==> src/rtl/react_timer.sv <==
// react_timer: random fore-period generator and millisecond reaction counter for the tester.
// Build option REACT_FALSE_START_EN: a press in WAIT before expiry restarts the fore-period.
module react_timer #(
  parameter int unsigned CLK_PER_MS   = 12000,
  parameter int unsigned MIN_DELAY_MS = 1000,
  parameter int unsigned MAX_MS       = 999,
  parameter logic [15:0] LFSR_SEED    = 16'hACE1
) (
  input  logic       clk,
  input  logic       rst,
  input  logic [2:0] machine_state,
  input  logic       btn,
  output logic [9:0] react_time,
  output logic       signal_start,
  output logic       signal_react,
  output logic       signal_overflow,
  output logic       signal_cleared
);

  localparam logic [2:0] ST_WAIT     = 3'd1;
  localparam logic [2:0] ST_CLR_CNT1 = 3'd2;
  localparam logic [2:0] ST_START    = 3'd3;
  localparam logic [2:0] ST_CLR_CNT2 = 3'd5;

  localparam int unsigned PRE_W = (CLK_PER_MS > 1) ? $clog2(CLK_PER_MS) : 1;
  localparam logic [PRE_W-1:0] PRE_LAST = PRE_W'(CLK_PER_MS - 1);
  localparam logic [10:0] DELAY_BASE = 11'(MIN_DELAY_MS);
  localparam logic [9:0] MAX_CNT = 10'(MAX_MS);

  logic             btn_meta;
  logic             btn_sync;
  logic             btn_prev;
  logic             press;
  logic [15:0]      lfsr;
  logic [2:0]       state_d;
  logic [PRE_W-1:0] presc;
  logic [10:0]      delay_cnt;
  logic [10:0]      delay_load;
  logic [9:0]       ms_cnt;
  logic             in_wait;
  logic             in_start;
  logic             in_clr;
  logic             entry_wait;
  logic             false_start;
  logic             presc_clr;
  logic             presc_run;
  logic             ms_tick;

  assign press      = btn_sync & ~btn_prev;
  assign in_wait    = (machine_state == ST_WAIT);
  assign in_start   = (machine_state == ST_START);
  assign in_clr     = (machine_state == ST_CLR_CNT1) || (machine_state == ST_CLR_CNT2);
  assign entry_wait = in_wait && (state_d != ST_WAIT);
  assign delay_load = DELAY_BASE + {1'b0, lfsr[9:0]};

`ifdef REACT_FALSE_START_EN
  assign false_start = in_wait && !entry_wait && press && !signal_start;
`else
  assign false_start = 1'b0;
`endif

  assign presc_clr = entry_wait || in_clr || false_start;
  assign presc_run = in_wait || in_start;
  assign ms_tick   = presc_run && !presc_clr && (presc == PRE_LAST);

  always_ff @(posedge clk) begin
    if (rst) begin
      btn_meta <= 1'b0;
      btn_sync <= 1'b0;
      btn_prev <= 1'b0;
    end else begin
      btn_meta <= btn;
      btn_sync <= btn_meta;
      btn_prev <= btn_sync;
    end
  end

  // Taps 16,14,13,11; free-running so the fore-period depends on when WAIT is entered.
  always_ff @(posedge clk) begin
    if (rst) begin
      lfsr    <= LFSR_SEED;
      state_d <= 3'd0;
    end else begin
      lfsr    <= {lfsr[14:0], lfsr[15] ^ lfsr[13] ^ lfsr[12] ^ lfsr[10]};
      state_d <= machine_state;
    end
  end

  always_ff @(posedge clk) begin
    if (rst) begin
      presc <= '0;
    end else if (presc_clr) begin
      presc <= '0;
    end else if (presc_run) begin
      presc <= (presc == PRE_LAST) ? '0 : presc + 1'b1;
    end
  end

  // Expiry is flagged on the tick after delay_cnt has reached zero.
  always_ff @(posedge clk) begin
    if (rst) begin
      delay_cnt    <= '0;
      signal_start <= 1'b0;
    end else if (!in_wait) begin
      signal_start <= 1'b0;
    end else if (entry_wait || false_start) begin
      delay_cnt    <= delay_load;
      signal_start <= 1'b0;
    end else if (ms_tick) begin
      if (delay_cnt == 11'd0) begin
        signal_start <= 1'b1;
      end else begin
        delay_cnt <= delay_cnt - 11'd1;
      end
    end
  end

  always_ff @(posedge clk) begin
    if (rst) begin
      signal_cleared <= 1'b0;
    end else begin
      signal_cleared <= in_clr;
    end
  end

  // A press in the same cycle as the timeout wins, so overflow stays low.
  always_ff @(posedge clk) begin
    if (rst) begin
      ms_cnt          <= '0;
      react_time      <= '0;
      signal_react    <= 1'b0;
      signal_overflow <= 1'b0;
    end else begin
      if (in_clr) begin
        ms_cnt     <= '0;
        react_time <= '0;
      end
      if (!in_start) begin
        signal_react    <= 1'b0;
        signal_overflow <= 1'b0;
      end else if (!signal_react) begin
        if (press) begin
          react_time      <= ms_cnt;
          signal_react    <= 1'b1;
          signal_overflow <= 1'b0;
        end else if (ms_cnt >= MAX_CNT) begin
          react_time      <= MAX_CNT;
          signal_react    <= 1'b1;
          signal_overflow <= 1'b1;
        end else if (ms_tick) begin
          ms_cnt <= ms_cnt + 10'd1;
        end
      end
    end
  end

endmodule

==> config.mk <==
export PLATFORM = asap7
export DESIGN_NAME = react_timer
export DESIGN_NICKNAME = d
export VERILOG_FILES = /design/src/rtl/react_timer.sv
export SDC_FILE = /design/constraint.sdc
export NUM_CORES = 1
export LEC_CHECK = 0
export BUFFER_PORTS_ARGS = -buffer_cell BUFx2_ASAP7_75t_R
export CAP_MARGIN = 20
export CORE_ASPECT_RATIO = 0.9
export CORE_MARGIN = 1.2
export CORE_UTILIZATION = 35
export CORNER = TC
export CTS_BUF_LIST = BUFx8_ASAP7_75t_R
export DETAILED_ROUTE_END_ITERATION = 8
export MAX_ROUTING_LAYER = M5
export PLACE_DENSITY = 0.65
export SLEW_MARGIN = 20
export SYNTH_ARGS = -nofsm -noshare
export SYNTH_HDL_FRONTEND = slang
export SYNTH_SLANG_ARGS = --single-unit
==> constraint.sdc <==
# times in ps, capacitances in fF
create_clock -name clk -period 290 [get_ports clk]
set_input_delay 14.5 -clock clk [delete_from_list [all_inputs] [get_ports clk]]
set_output_delay 14.5 -clock clk [all_outputs]
set_load 2 [all_outputs]
* Yosys cells after proc, flatten, opt, wreduce, memory -nomap -nowiden *
Cells that the tools add are included.

operators by class
  add/sub/neg operators = 4
  $lt $le $gt $ge = 1
  eq/ne operators = 7
  muxes and demuxes = 20
  bitwise gates (word level) = 8
  reductions and logical operators = 16

operators with widths
  kind                                                                      number
  10-bit two-way mux                                                        11
  11-bit two-way mux                                                        3
  14-bit by 1-bit adder with 14-bit output (second input constant)          1
  14-bit == test (second input constant)                                    1
  14-bit two-way mux                                                        1
  10-bit by 10-bit adder with 11-bit output (first input constant)          1
  11-bit zero test                                                          1
  11-bit by 1-bit subtractor with 11-bit output (second input constant)     1
  10-bit by 1-bit adder with 10-bit output (second input constant)          1
  10-bit >= comparator (second input constant)                              1
  3-bit by 2-bit == test with 1-bit output (second input constant)          2
  1-bit two-way mux                                                         5
  1-bit NOT                                                                 4
  2-bit AND reduction                                                       2
  2-bit nonzero test                                                        2
  2-bit OR reduction                                                        2
  3-bit by 1-bit == test with 1-bit output (second input constant)          1
  3-bit == test (second input constant)                                     1
  1-bit logical AND                                                         3
  1-bit logical OR                                                          3
  3-bit by 1-bit inequality test with 1-bit output (second input constant)  1
  3-bit AND reduction                                                       1
  3-bit OR reduction                                                        1
  1-bit XOR                                                                 3
  other kinds (3)                                                           3

storage, ports and cells
  flip-flop bits (word level) = 71
  input bits = 6
  output and inout bits = 14
  word-level logic and storage cells = 69

* Depth between registers and ports, before layout *
Gate-level depths: netlist (run 1).

  depth after elaboration = 11
  depth in mapped cells = 8

* Worst setup path after synthesis (run 1) *
No wires, ideal clock.

  path type = register to register
  start = register presc[10]
  end = register ms_cnt[2]
  setup time = 21.6 ps
  arrival time = 307.7 ps
  data required time = 268.4 ps
  setup slack = -39.3 ps
  stages on the path, launching flop included = 8
  path buffers = 1
  cells stage by stage = DFFHQNx1 > OR2x2 > OR5x2 > OR3x1 > BUFx6f > OR4x1 > OR4x1 > AOI21x1

between the ends
  cells in the longest elaborated chain, start to end = 7

RTL lines
  item                      line  RTL
  start: declaration        36    logic [PRE_W-1:0] presc;
  start signal: assignment  95    presc <= (presc == PRE_LAST) ? '0 : presc + 1'b1;
  14-bit == test            64    assign ms_tick = presc_run && !presc_clr && (presc == PRE_LAST);
  1-bit logical AND         64
  10-bit two-way mux        150   end else if (ms_tick) begin
  10-bit two-way mux        146   end else if (ms_cnt >= MAX_CNT) begin
  10-bit two-way mux        142   if (press) begin
  10-bit two-way mux        141   end else if (!signal_react) begin
  10-bit two-way mux        138   if (!in_start) begin
  end signal: assignment    151   ms_cnt <= ms_cnt + 10'd1;
  end: declaration          39    logic [9:0] ms_cnt;

Every way passes these cells.
A chain may end at the register's enable or synchronous reset.

* Final worst setup path (run 1) *
  start = register presc[10]
  end = register delay_cnt[0]

between the ends
  cells in the longest elaborated chain, start to end = 4

RTL lines
  item                           line  RTL
  14-bit == test                 64
  1-bit logical AND              64
  2-bit nonzero test (no line)   -
  3-bit AND reduction (no line)  -
  end signal: assignment         107   delay_cnt <= delay_load;
  end signal: assignment         113   delay_cnt <= delay_cnt - 11'd1;
  end: declaration               37    logic [10:0] delay_cnt;

Every way passes these cells.

==> impl_metrics.tcl, run 1 <==
set metrics [dict create \
    p_seq_share_pct 50.3 \
    cellPowerDensity_nw_per_um2 9940 \
    worst_pin_slew_ps 97.7 \
    clockPowerShare_pct 37.1 \
    synth_top_flop_cell "DFFHQNx1" \
    row_count 41 \
    setup_viol 14 \
    cts_made_buffers 9 \
    dieArea_um2 206 \
    worstSkewPairLatency_ps 53 \
    fin_crit_ps 304 \
    num_io_pins 20 \
    synthArstFlopShare_pct 0 \
    p_leak_nw 59.7 \
    ff2ff_setup_slack_ps -14 \
    clk_path_buf_depth 2 \
    clockRootBuffer "BUFx8" \
    wire_per_inst_um 1.72 \
    syn_inst 380 \
    cts_tree "done" \
    clkTransAtPathRegs_ps 15 \
    postRouteAntennaNets 0 \
    crit_type "reg2reg" \
    peakVddDrop_v 0.00347 \
    ys_types 30 \
    crit_arrival_ps 341 \
    switching_share_pct 24.6 \
    utilization_pct 44.3 \
    p_int_w 0.000461 \
    diodes 0 \
    crit_path_start_kind "flip-flop" \
    fin_ws_ps -13.8 \
    r2r-end "delay_cnt[0]" \
    yosys-top-cells-area "DFFHQNx1 (41%), NAND2x1 (5.2%), OR3x1 (4.9%)" \
    maxSlewViolCount 0 \
    crit_chain "OR2x2, OR5x2, OR3x2, BUFx3, OR4x1, OA211x2, AOI211x1" \
    grt_setup_unrepaired "true" \
    track_usage_pct 7.58 \
    synth_top_area_share_pct 41.4 \
    grt_max_degree 34 \
    die_h_um 13.7 \
    dp_hpwl_um 701 \
    power_w 0.000611 \
    hold_path_depth 3 \
    required_ps 327 \
    drt_iter0_markers 90 \
    fin_nets 470 \
    setup.worst_path.end_class "flip-flop" \
    drive_above_1_share_pct 35.8 \
    cts_num_sinks 71 \
    yosys_register_bits 71 \
    place_congestion 0.581 \
    overflow 0 \
    critical_path.top_delay_family "simple AND/OR/NAND/NOR gates" \
    worstPathMaxFanout 6 \
    placedCellCount 525 \
    grt_pass1_wl_um 1600 \
    violations "setup timing" \
    crit-reg2reg-launch "presc[10]" \
    cpPeakStageDelay_ps 53 \
    num_vias 3644 \
    synth.largest_area_cell "DFFHQNx1" \
    synth-warning-count 1 \
    fillCellCount 694 \
    finalNonFillerCells 551 \
    port_buffers 19 \
    synth_common_cells "DFFHQNx1 (71), INVx1 (43), NAND2x1 (30)" \
    p_comb_share_pct 12.6 \
    period_share_pct 105 \
    p_sw_w 0.000150 \
    seq_area_frac_synth_pct 41.4 \
    fin_worst_skew_ps 2.95 \
    placeableCoreArea_um2 139 \
    routed_via_density 6.61 \
    area_delta_synth_final_pct 22.9 \
    cap_violations 0 \
    hold_class "in2reg" \
    initial_utilization_pct 36.0 \
    finalWirelength_um 950 \
    yosysMostFrequentCell "DFFHQNx1" \
    ctsHtreeMaxLevel 3 \
    slew_headroom_pct 69.5 \
    hold_violations 0 \
    worst_hold_path.endpoint "state_d[2]" \
    drc 0 \
    cp_slowest_cell "DFFHQNx1" \
    crit_buf_inv 1 \
    max_freq_mhz 3290 \
    first_pass_iters 4 \
    die-width_um 15.0 \
    grt_pass1_vias 3450 \
    syn_nets 386 \
    netlist_area_um2 50.0 \
    worstRegToRegCells 7 \
    syn-mean-instance-area_um2 0.132 \
    status "finished with violations" \
    min_from "machine_state[2]" \
]
[worst max path at each step]
stage          startpoint            to  slack (ps)  depth (start not counted)
2_1_floorplan   presc[10]     ms_cnt[2]         -25                          7
3_3_place_gp     presc[4]     ms_cnt[9]         -26                          6
3_5_place_dp     presc[4]     ms_cnt[9]         -32                          6
4_1_cts          presc[3]     ms_cnt[9]         -17                          6
5_1_grt          presc[6]  delay_cnt[0]         -20                          7
6_report        presc[10]  delay_cnt[0]         -14                          7
[sequential cells by signal, indices dropped and copies added (netlist names), 3 cells and up]
name / flops
delay_cnt: 11
lfsr: 16
ms_cnt: 10
presc: 14
react_time: 10
state_d: 3
[layer usage]
metal,vias up,track usage [%],routed length [um]
M7,-,-,0
M6,0,-,0
M5,0,1.32,16
M4,20,1.73,63
M3,160,11.2,446
M2,1958,14.1,423
M1,1506,-,-
[per-stage QoR]
stage	hold WS, ps	instance area (um^2)	TNS (ps)	setup WS, ps
after detailed placement	37.3	58.0	-343	-32.3
after global routing	5.82	61.4	-188	-20.3
after floorplan	20.5	50.2	-156	-24.9
final	7.68	61.4	-90.0	-13.8
after global placement	37.3	58.0	-246	-25.7
after CTS	5.72	61.2	-113	-16.7
[cell usage in the layout, fill, tap and decap left out, types with 3 or more instances in the layout]
cell,count
OA211x2,14
NAND2x1,30
BUFx6f,3
AND3x1,24
OR3x1,27
NOR2x1,17
OA21x2,9
XNOR2x2,6
AOI21x1,10
DFFHQNx1,71
AND2x2,16
OR2x2,5
INVx1,46
AO21x1,11
AND4x1,6
BUFx3,64
AOI211x1,4
OAI21x1,14
OR4x1,18
BUFx2,21
XOR2x2,8
AO22x1,3
BUFx8,10
OR5x1,11
[area by class of cell]
| class | count | area [um^2] | share of cell area [%] |
|---|---|---|---|
| clock buffer | 10 | 1.75 | 2.85 |
| tap | 82 | 2.39 | 3.89 |
| timing repair buffer | 88 | 7.57 | 12.3 |
| multi-input combinational | 250 | 26.7 | 43.5 |
| sequential | 71 | 20.7 | 33.7 |
| inverter | 44 | 1.97 | 3.20 |
| clock inverter | 6 | 0.350 | 0.570 |
[what timing repair did]
action	CTS	global route
setup buffers	5	3
hold endpoints to repair	1	0
setup endpoints to repair	19	25
hold buffers	2	0
pin swaps	30	21
gates resized for setup	6	0
[kinds of logic (layout without fill, tap and decap cells)]
group                     after synthesis  count (layout)  share of synthesized area (%)
AOI/OAI and AO/OA                      71              71                           16.7
xor gates and xnor gates               14              14                           4.49
buffers and inverters                  59             148                           6.42
DFF                                    71              71                           41.4
and+or+nand+nor                       165             165                           31.0
[worst reg2reg max path, stage delays in order (launching register included)]
cell	delay, ps
DFFHQNx1	53
OR2x2	28
OR5x2	48
OR3x2	45
BUFx3	25
OR4x1	36
OA211x2	37
AOI211x1	15
[power groups by stage]
stage | registers, W | clock network, W | logic, W
6_report | 0.000308 | 0.000227 | 0.0000768
3_5_place_dp | 0.000316 | 0 | 0.0000758
4_1_cts | 0.000308 | 0.000231 | 0.0000768
3_3_place_gp | 0.000316 | 0 | 0.0000754
5_1_grt | 0.000308 | 0.000239 | 0.0000806
2_1_floorplan | 0.000317 | 0 | 0.0000548
No activity file was read; power rests on OpenSTA's default activity.
==> run 2, diff against run 1 <==
--- a/config.mk
+++ b/config.mk
@@ -14,7 +14,8 @@
 export CTS_BUF_LIST = BUFx8_ASAP7_75t_R
 export DETAILED_ROUTE_END_ITERATION = 8
 export MAX_ROUTING_LAYER = M5
-export PLACE_DENSITY = 0.65
+export PLACE_DENSITY = 0.62
+export REMOVE_ABC_BUFFERS = 1
 export SLEW_MARGIN = 20
 export SYNTH_ARGS = -nofsm -noshare
 export SYNTH_HDL_FRONTEND = slang
==> run 2 against run 1 <==
The flow still finishes with violations (setup timing). Largest power group unchanged. Highest routed layer unchanged. Critical path type unchanged. Via count rose by 0.71%. First-iteration DRC count fell by 2.2%. Sequential share of layout area rose by 0.20 points.
==> impl_metrics.tcl, run 2 (synthesis results as in run 1) <==
set metrics [dict create \
    diodes 0 \
    setup.worst_path.end_class "flip-flop" \
    wl_m2_um 435 \
    fin_worst_skew_ps 2.87 \
    min_from "machine_state[1]" \
    wl_m4_um 76 \
    cap_violations 0 \
    postRouteAntennaNets 0 \
    drt_iter0_markers 88 \
    max_freq_mhz 3320 \
    largest_reg_flops 16 \
    p_leak_nw 59.5 \
    place_congestion 0.614 \
    worstRegToRegCells 6 \
    reg_top3 "lfsr x16, presc x14, delay_cnt x11" \
    grt_pass1_wl_um 1600 \
    ff2ff_setup_slack_ps -11 \
    overflow 0 \
    worstSkewPairLatency_ps 54 \
    dp_hpwl_um 698 \
    drive_above_1_share_pct 35.2 \
    first_pass_iters 4 \
    die_h_um 13.7 \
    track_usage_pct 7.78 \
    clk_path_buf_depth 2 \
    ctsHtreeMaxLevel 3 \
    fin_ws_ps -11.4 \
    port_buffers 19 \
    hold_class "in2reg" \
    cts_num_sinks 71 \
    cts_made_buffers 9 \
    crit_path_start_kind "flip-flop" \
    fin_crit_ps 301 \
    grt_setup_unrepaired "true" \
    utilization_pct 44.0 \
    placeableCoreArea_um2 139 \
    die-width_um 15.0 \
    area_delta_synth_final_pct 22.2 \
    period_share_pct 104 \
    wire_per_inst_um 1.77 \
    slew_headroom_pct 69.8 \
    fin_tns_setup_ps -63.7 \
    clkTransAtPathRegs_ps 15 \
    hold_path_depth 3 \
    clockRootBuffer "BUFx8" \
    final_cell_mix "DFFHQNx1 (71), BUFx3 (65), INVx1 (47)" \
    status "finished with violations" \
    r2r-end "ms_cnt[8]" \
    cellPowerDensity_nw_per_um2 9850 \
    grt_pass1_vias 3448 \
    worst_hold_path.endpoint "state_d[1]" \
    maxSlewViolCount 0 \
    dieArea_um2 206 \
    peakVddDrop_v 0.00303 \
    initial_utilization_pct 36.0 \
    hold_violations 0 \
    num_vias 3670 \
    grt_max_degree 34 \
    crit_type "reg2reg" \
    violations "setup timing" \
    worstPathMaxFanout 5 \
    drc 0 \
    cts_tree "done" \
    routed_via_density 6.66 \
    final_common_cell "DFFHQNx1" \
    regMostFlops "lfsr" \
    worst_pin_slew_ps 96.5 \
    setup_viol 13 \
    required_ps 329 \
    wl_m3_um 448 \
    fin_nets 471 \
    finalWirelength_um 974 \
    num_io_pins 20 \
    crit_arrival_ps 340 \
    row_count 41 \
    crit-reg2reg-launch "presc[10]" \
]
[run 2: power breakdown]
group	switching [W]	internal, W	total [W]	leakage [nW]
logic	0.0000383	0.0000358	0.0000741	41.2
clock network	0.000100	0.000120	0.000220	2.54
registers	0.00000661	0.000301	0.000308	15.7
total	0.000145	0.000456	0.000602	59.5
[run 2: metal layers]
| layer | vias to the layer above | track usage [%] | part of all wire, % |
|---|---|---|---|
| M6 | 0 | - | 0 |
| M3 | 160 | 10.8 | 46 |
| M5 | 0 | 1.38 | 1.5 |
| M7 | - | - | 0 |
| M1 | 1509 | - | - |
| M2 | 1980 | 14.7 | 45 |
| M4 | 21 | 2.42 | 7.8 |
[run 2: per-stage QoR]
step                hold slack [ps]  power, W  area [um^2]  setup WS [ps]  std cells
CTS                            4.57  0.000605         60.7          -7.08        549
global placement               37.2  0.000389         57.8          -32.6        525
global route                   5.65  0.000621         61.1          -15.6        551
floorplan                      9.21  0.000366         48.8          -36.5        365
finish                         7.51  0.000602         61.1          -11.4        551
detailed placement             37.4  0.000389         57.8          -36.6        525
[run 2: worst max-delay path by stage]
stage	slack (ps)	from	endpoint	depth (start not counted)
floorplan	-37	presc[10]	ms_cnt[2]	6
global placement	-33	presc[11]	ms_cnt[8]	6
detailed placement	-37	presc[11]	ms_cnt[2]	6
CTS	-7	presc[11]	ms_cnt[2]	6
global route	-16	presc[11]	ms_cnt[2]	6
finish	-11	presc[10]	ms_cnt[8]	6
[run 2: critical path, cell delays in order, from the launching register on]
cell and delay (ps):
DFFHQNx1 53, OR2x2 28, OR5x2 48, OR3x2 45
OR4x1 54, OR4x1 43, AOI21x1 13
[run 2: final cells by class]
| class | count | area (um^2) |
|---|---|---|
| fill | 669 | 77.6 |
| multi-input combinational | 251 | 26.5 |
| sequential | 71 | 20.7 |
| timing repair buffer | 88 | 7.51 |
| tap | 82 | 2.39 |
| inverter | 44 | 1.97 |
| clock buffer | 10 | 1.75 |
| clock inverter | 5 | 0.233 |
[run 2: repair_timing]
item / in CTS / in global routing
hold buffers: 2 / 0
setup endpoints to repair: 23 / 21
gates resized for setup: 2 / 3
setup buffers: 6 / 2
gates cloned: 1 / 0
pin swaps: 21 / 17
hold endpoints to repair: 1 / 0
==> run 3, diff against run 2 <==
--- a/config.mk
+++ b/config.mk
@@ -7,7 +7,6 @@
 export LEC_CHECK = 0
 export BUFFER_PORTS_ARGS = -buffer_cell BUFx2_ASAP7_75t_R
 export CAP_MARGIN = 20
-export CORE_ASPECT_RATIO = 0.9
 export CORE_MARGIN = 1.2
 export CORE_UTILIZATION = 35
 export CORNER = TC
==> run 3 against run 2 <==
The flow still finishes with violations (setup timing). Final cell count increased by 2.2%. Hold slack got worse by 2.5 ps. Global-route usage decreased by 0.24 points. Flip-flop and latch count unchanged. Clock skew increased by 0.75 ps. Setup slack got worse by 5.7 ps. Highest routed layer unchanged.
==> impl_metrics.tcl, run 3 (synthesis results as in run 1) <==
set metrics [dict create \
    status "finished with violations" \
    violations "setup timing" \
    fin_ws_ps -17.1 \
    regMostFlops "lfsr" \
    p_leak_nw 60.6 \
    worstPathMaxFanout 7 \
    diodes 0 \
    port_buffers 19 \
    utilization_pct 44.7 \
    placeableCoreArea_um2 138 \
    final_cell_mix "BUFx3 (72), DFFHQNx1 (71), INVx1 (46)" \
    cap_violations 0 \
    setup.worst_path.end_class "flip-flop" \
    setup_viol 15 \
    cts_tree "done" \
    cellPowerDensity_nw_per_um2 9730 \
    grt_pass1_wl_um 1560 \
    drive_above_1_share_pct 36.3 \
    maxSlewViolCount 0 \
    worstSkewPairLatency_ps 54 \
    grt_pass1_vias 3368 \
    clkTransAtPathRegs_ps 16 \
    final_common_cell "BUFx3" \
    cts_made_buffers 9 \
    ff2ff_setup_slack_ps -17 \
    dp_hpwl_um 705 \
    wl_m4_um 67 \
    wl_m3_um 452 \
    finalNonFillerCells 563 \
    largest_reg_flops 16 \
    required_ps 338 \
    p_int_w 0.000449 \
    area_delta_synth_final_pct 23.2 \
    die_h_um 14.4 \
    grt_max_degree 16 \
    num_vias 3643 \
    cp_slowest_cell "DFFHQNx1" \
    num_io_pins 20 \
    initial_utilization_pct 36.2 \
    worst_pin_slew_ps 90.7 \
    fin_tns_setup_ps -153 \
    drc 0 \
    crit_type "reg2reg" \
    drt_iter0_markers 101 \
    crit_chain "OR2x2, OR5x2, OR3x2, OR4x1, AO22x1, OA211x2" \
    p_comb_share_pct 12.6 \
    power_w 0.000599 \
    clk_path_buf_depth 2 \
    track_usage_pct 7.55 \
    routed_via_density 6.47 \
    overflow 0 \
    place_congestion 0.601 \
    first_pass_iters 4 \
    cpPeakStageDelay_ps 55 \
    placedCellCount 536 \
    dieArea_um2 206 \
    wire_per_inst_um 1.69 \
    fin_nets 478 \
    crit_path_start_kind "flip-flop" \
    peakVddDrop_v 0.00340 \
    max_freq_mhz 3260 \
    cts_num_sinks 71 \
    wl_m2_um 409 \
    hold_class "in2reg" \
    reg_top3 "lfsr x16, presc x14, delay_cnt x11" \
    fin_crit_ps 307 \
    grt_setup_unrepaired "true" \
    finalWirelength_um 952 \
    switching_share_pct 25.1 \
    fin_worst_skew_ps 3.62 \
    post-place-ws_ps -32.6 \
    ctsHtreeMaxLevel 3 \
    postRouteAntennaNets 0 \
    crit_arrival_ps 355 \
    slew_headroom_pct 71.7 \
    hold_violations 0 \
    clockPowerShare_pct 36.1 \
    clockRootBuffer "BUFx8" \
    die-width_um 14.4 \
    p_seq_share_pct 51.3 \
    p_sw_w 0.000150 \
    row_count 43 \
    period_share_pct 106 \
]
==> run 3: layer usage <==
layer	part of all wire [%]	track usage (%)	vias to the layer above
M1	-	-	1522
M6	0	-	0
M2	43	13.5	1948
M7	0	-	-
M3	47	11.1	151
M4	7.0	1.48	22
M5	2.4	2.21	0
==> run 3: worst paths after layout <==
path | start | end | depth (start not counted)
setup / recovery | presc[11] | delay_cnt[8] | 6
hold / removal | rst | delay_cnt[4] | 3
setup reg to reg | presc[11] | delay_cnt[8] | 6
hold reg to reg | lfsr[14] | lfsr[15] | 1
==> run 3: power by group through the flow <==
stage / Combinational (W) / Clock, W / Sequential (W)
2_1_floorplan: 0.0000494 / 0 / 0.000317
3_3_place_gp: 0.0000744 / 0 / 0.000316
3_5_place_dp: 0.0000746 / 0 / 0.000316
4_1_cts: 0.0000757 / 0.000220 / 0.000307
5_1_grt: 0.0000794 / 0.000229 / 0.000307
6_report: 0.0000755 / 0.000217 / 0.000307
==> run 3: through the flow <==
step / cell area [um^2] / hold slack [ps]
after floorplan: 48.8 / 9.21
after global placement: 58.5 / 37.3
after detailed placement: 58.5 / 37.6
after CTS: 61.2 / 4.56
after global routing: 61.6 / 5.95
final: 61.6 / 5.03
==> run 3: area by class of cell <==
| type | count | area (um^2) |
|---|---|---|
| Multi-Input combinational cell | 250 | 26.2 |
| Timing Repair Buffer | 96 | 8.19 |
| Clock inverter | 7 | 0.394 |
| Sequential cell | 71 | 20.7 |
| Inverter | 44 | 1.97 |
| Tap cell | 86 | 2.51 |
| Fill cell | 681 | 76.3 |
| Clock buffer | 9 | 1.57 |
==> run 3: critical path, delay by kind of cell, from the launching register on <==
kind,cells,cell delay [ps]
AO/OA/AOI/OAI,2,65
flip-flops,1,55
AND/OR/NAND/NOR,4,179
==> run 3: timing repair <==
item	in CTS	in global routing
endpoints found under the hold margin	5	0
hold buffers	3	0
gates resized for setup	2	2
setup buffers	4	4
endpoints found under the setup margin	20	20
pin swaps	19	13
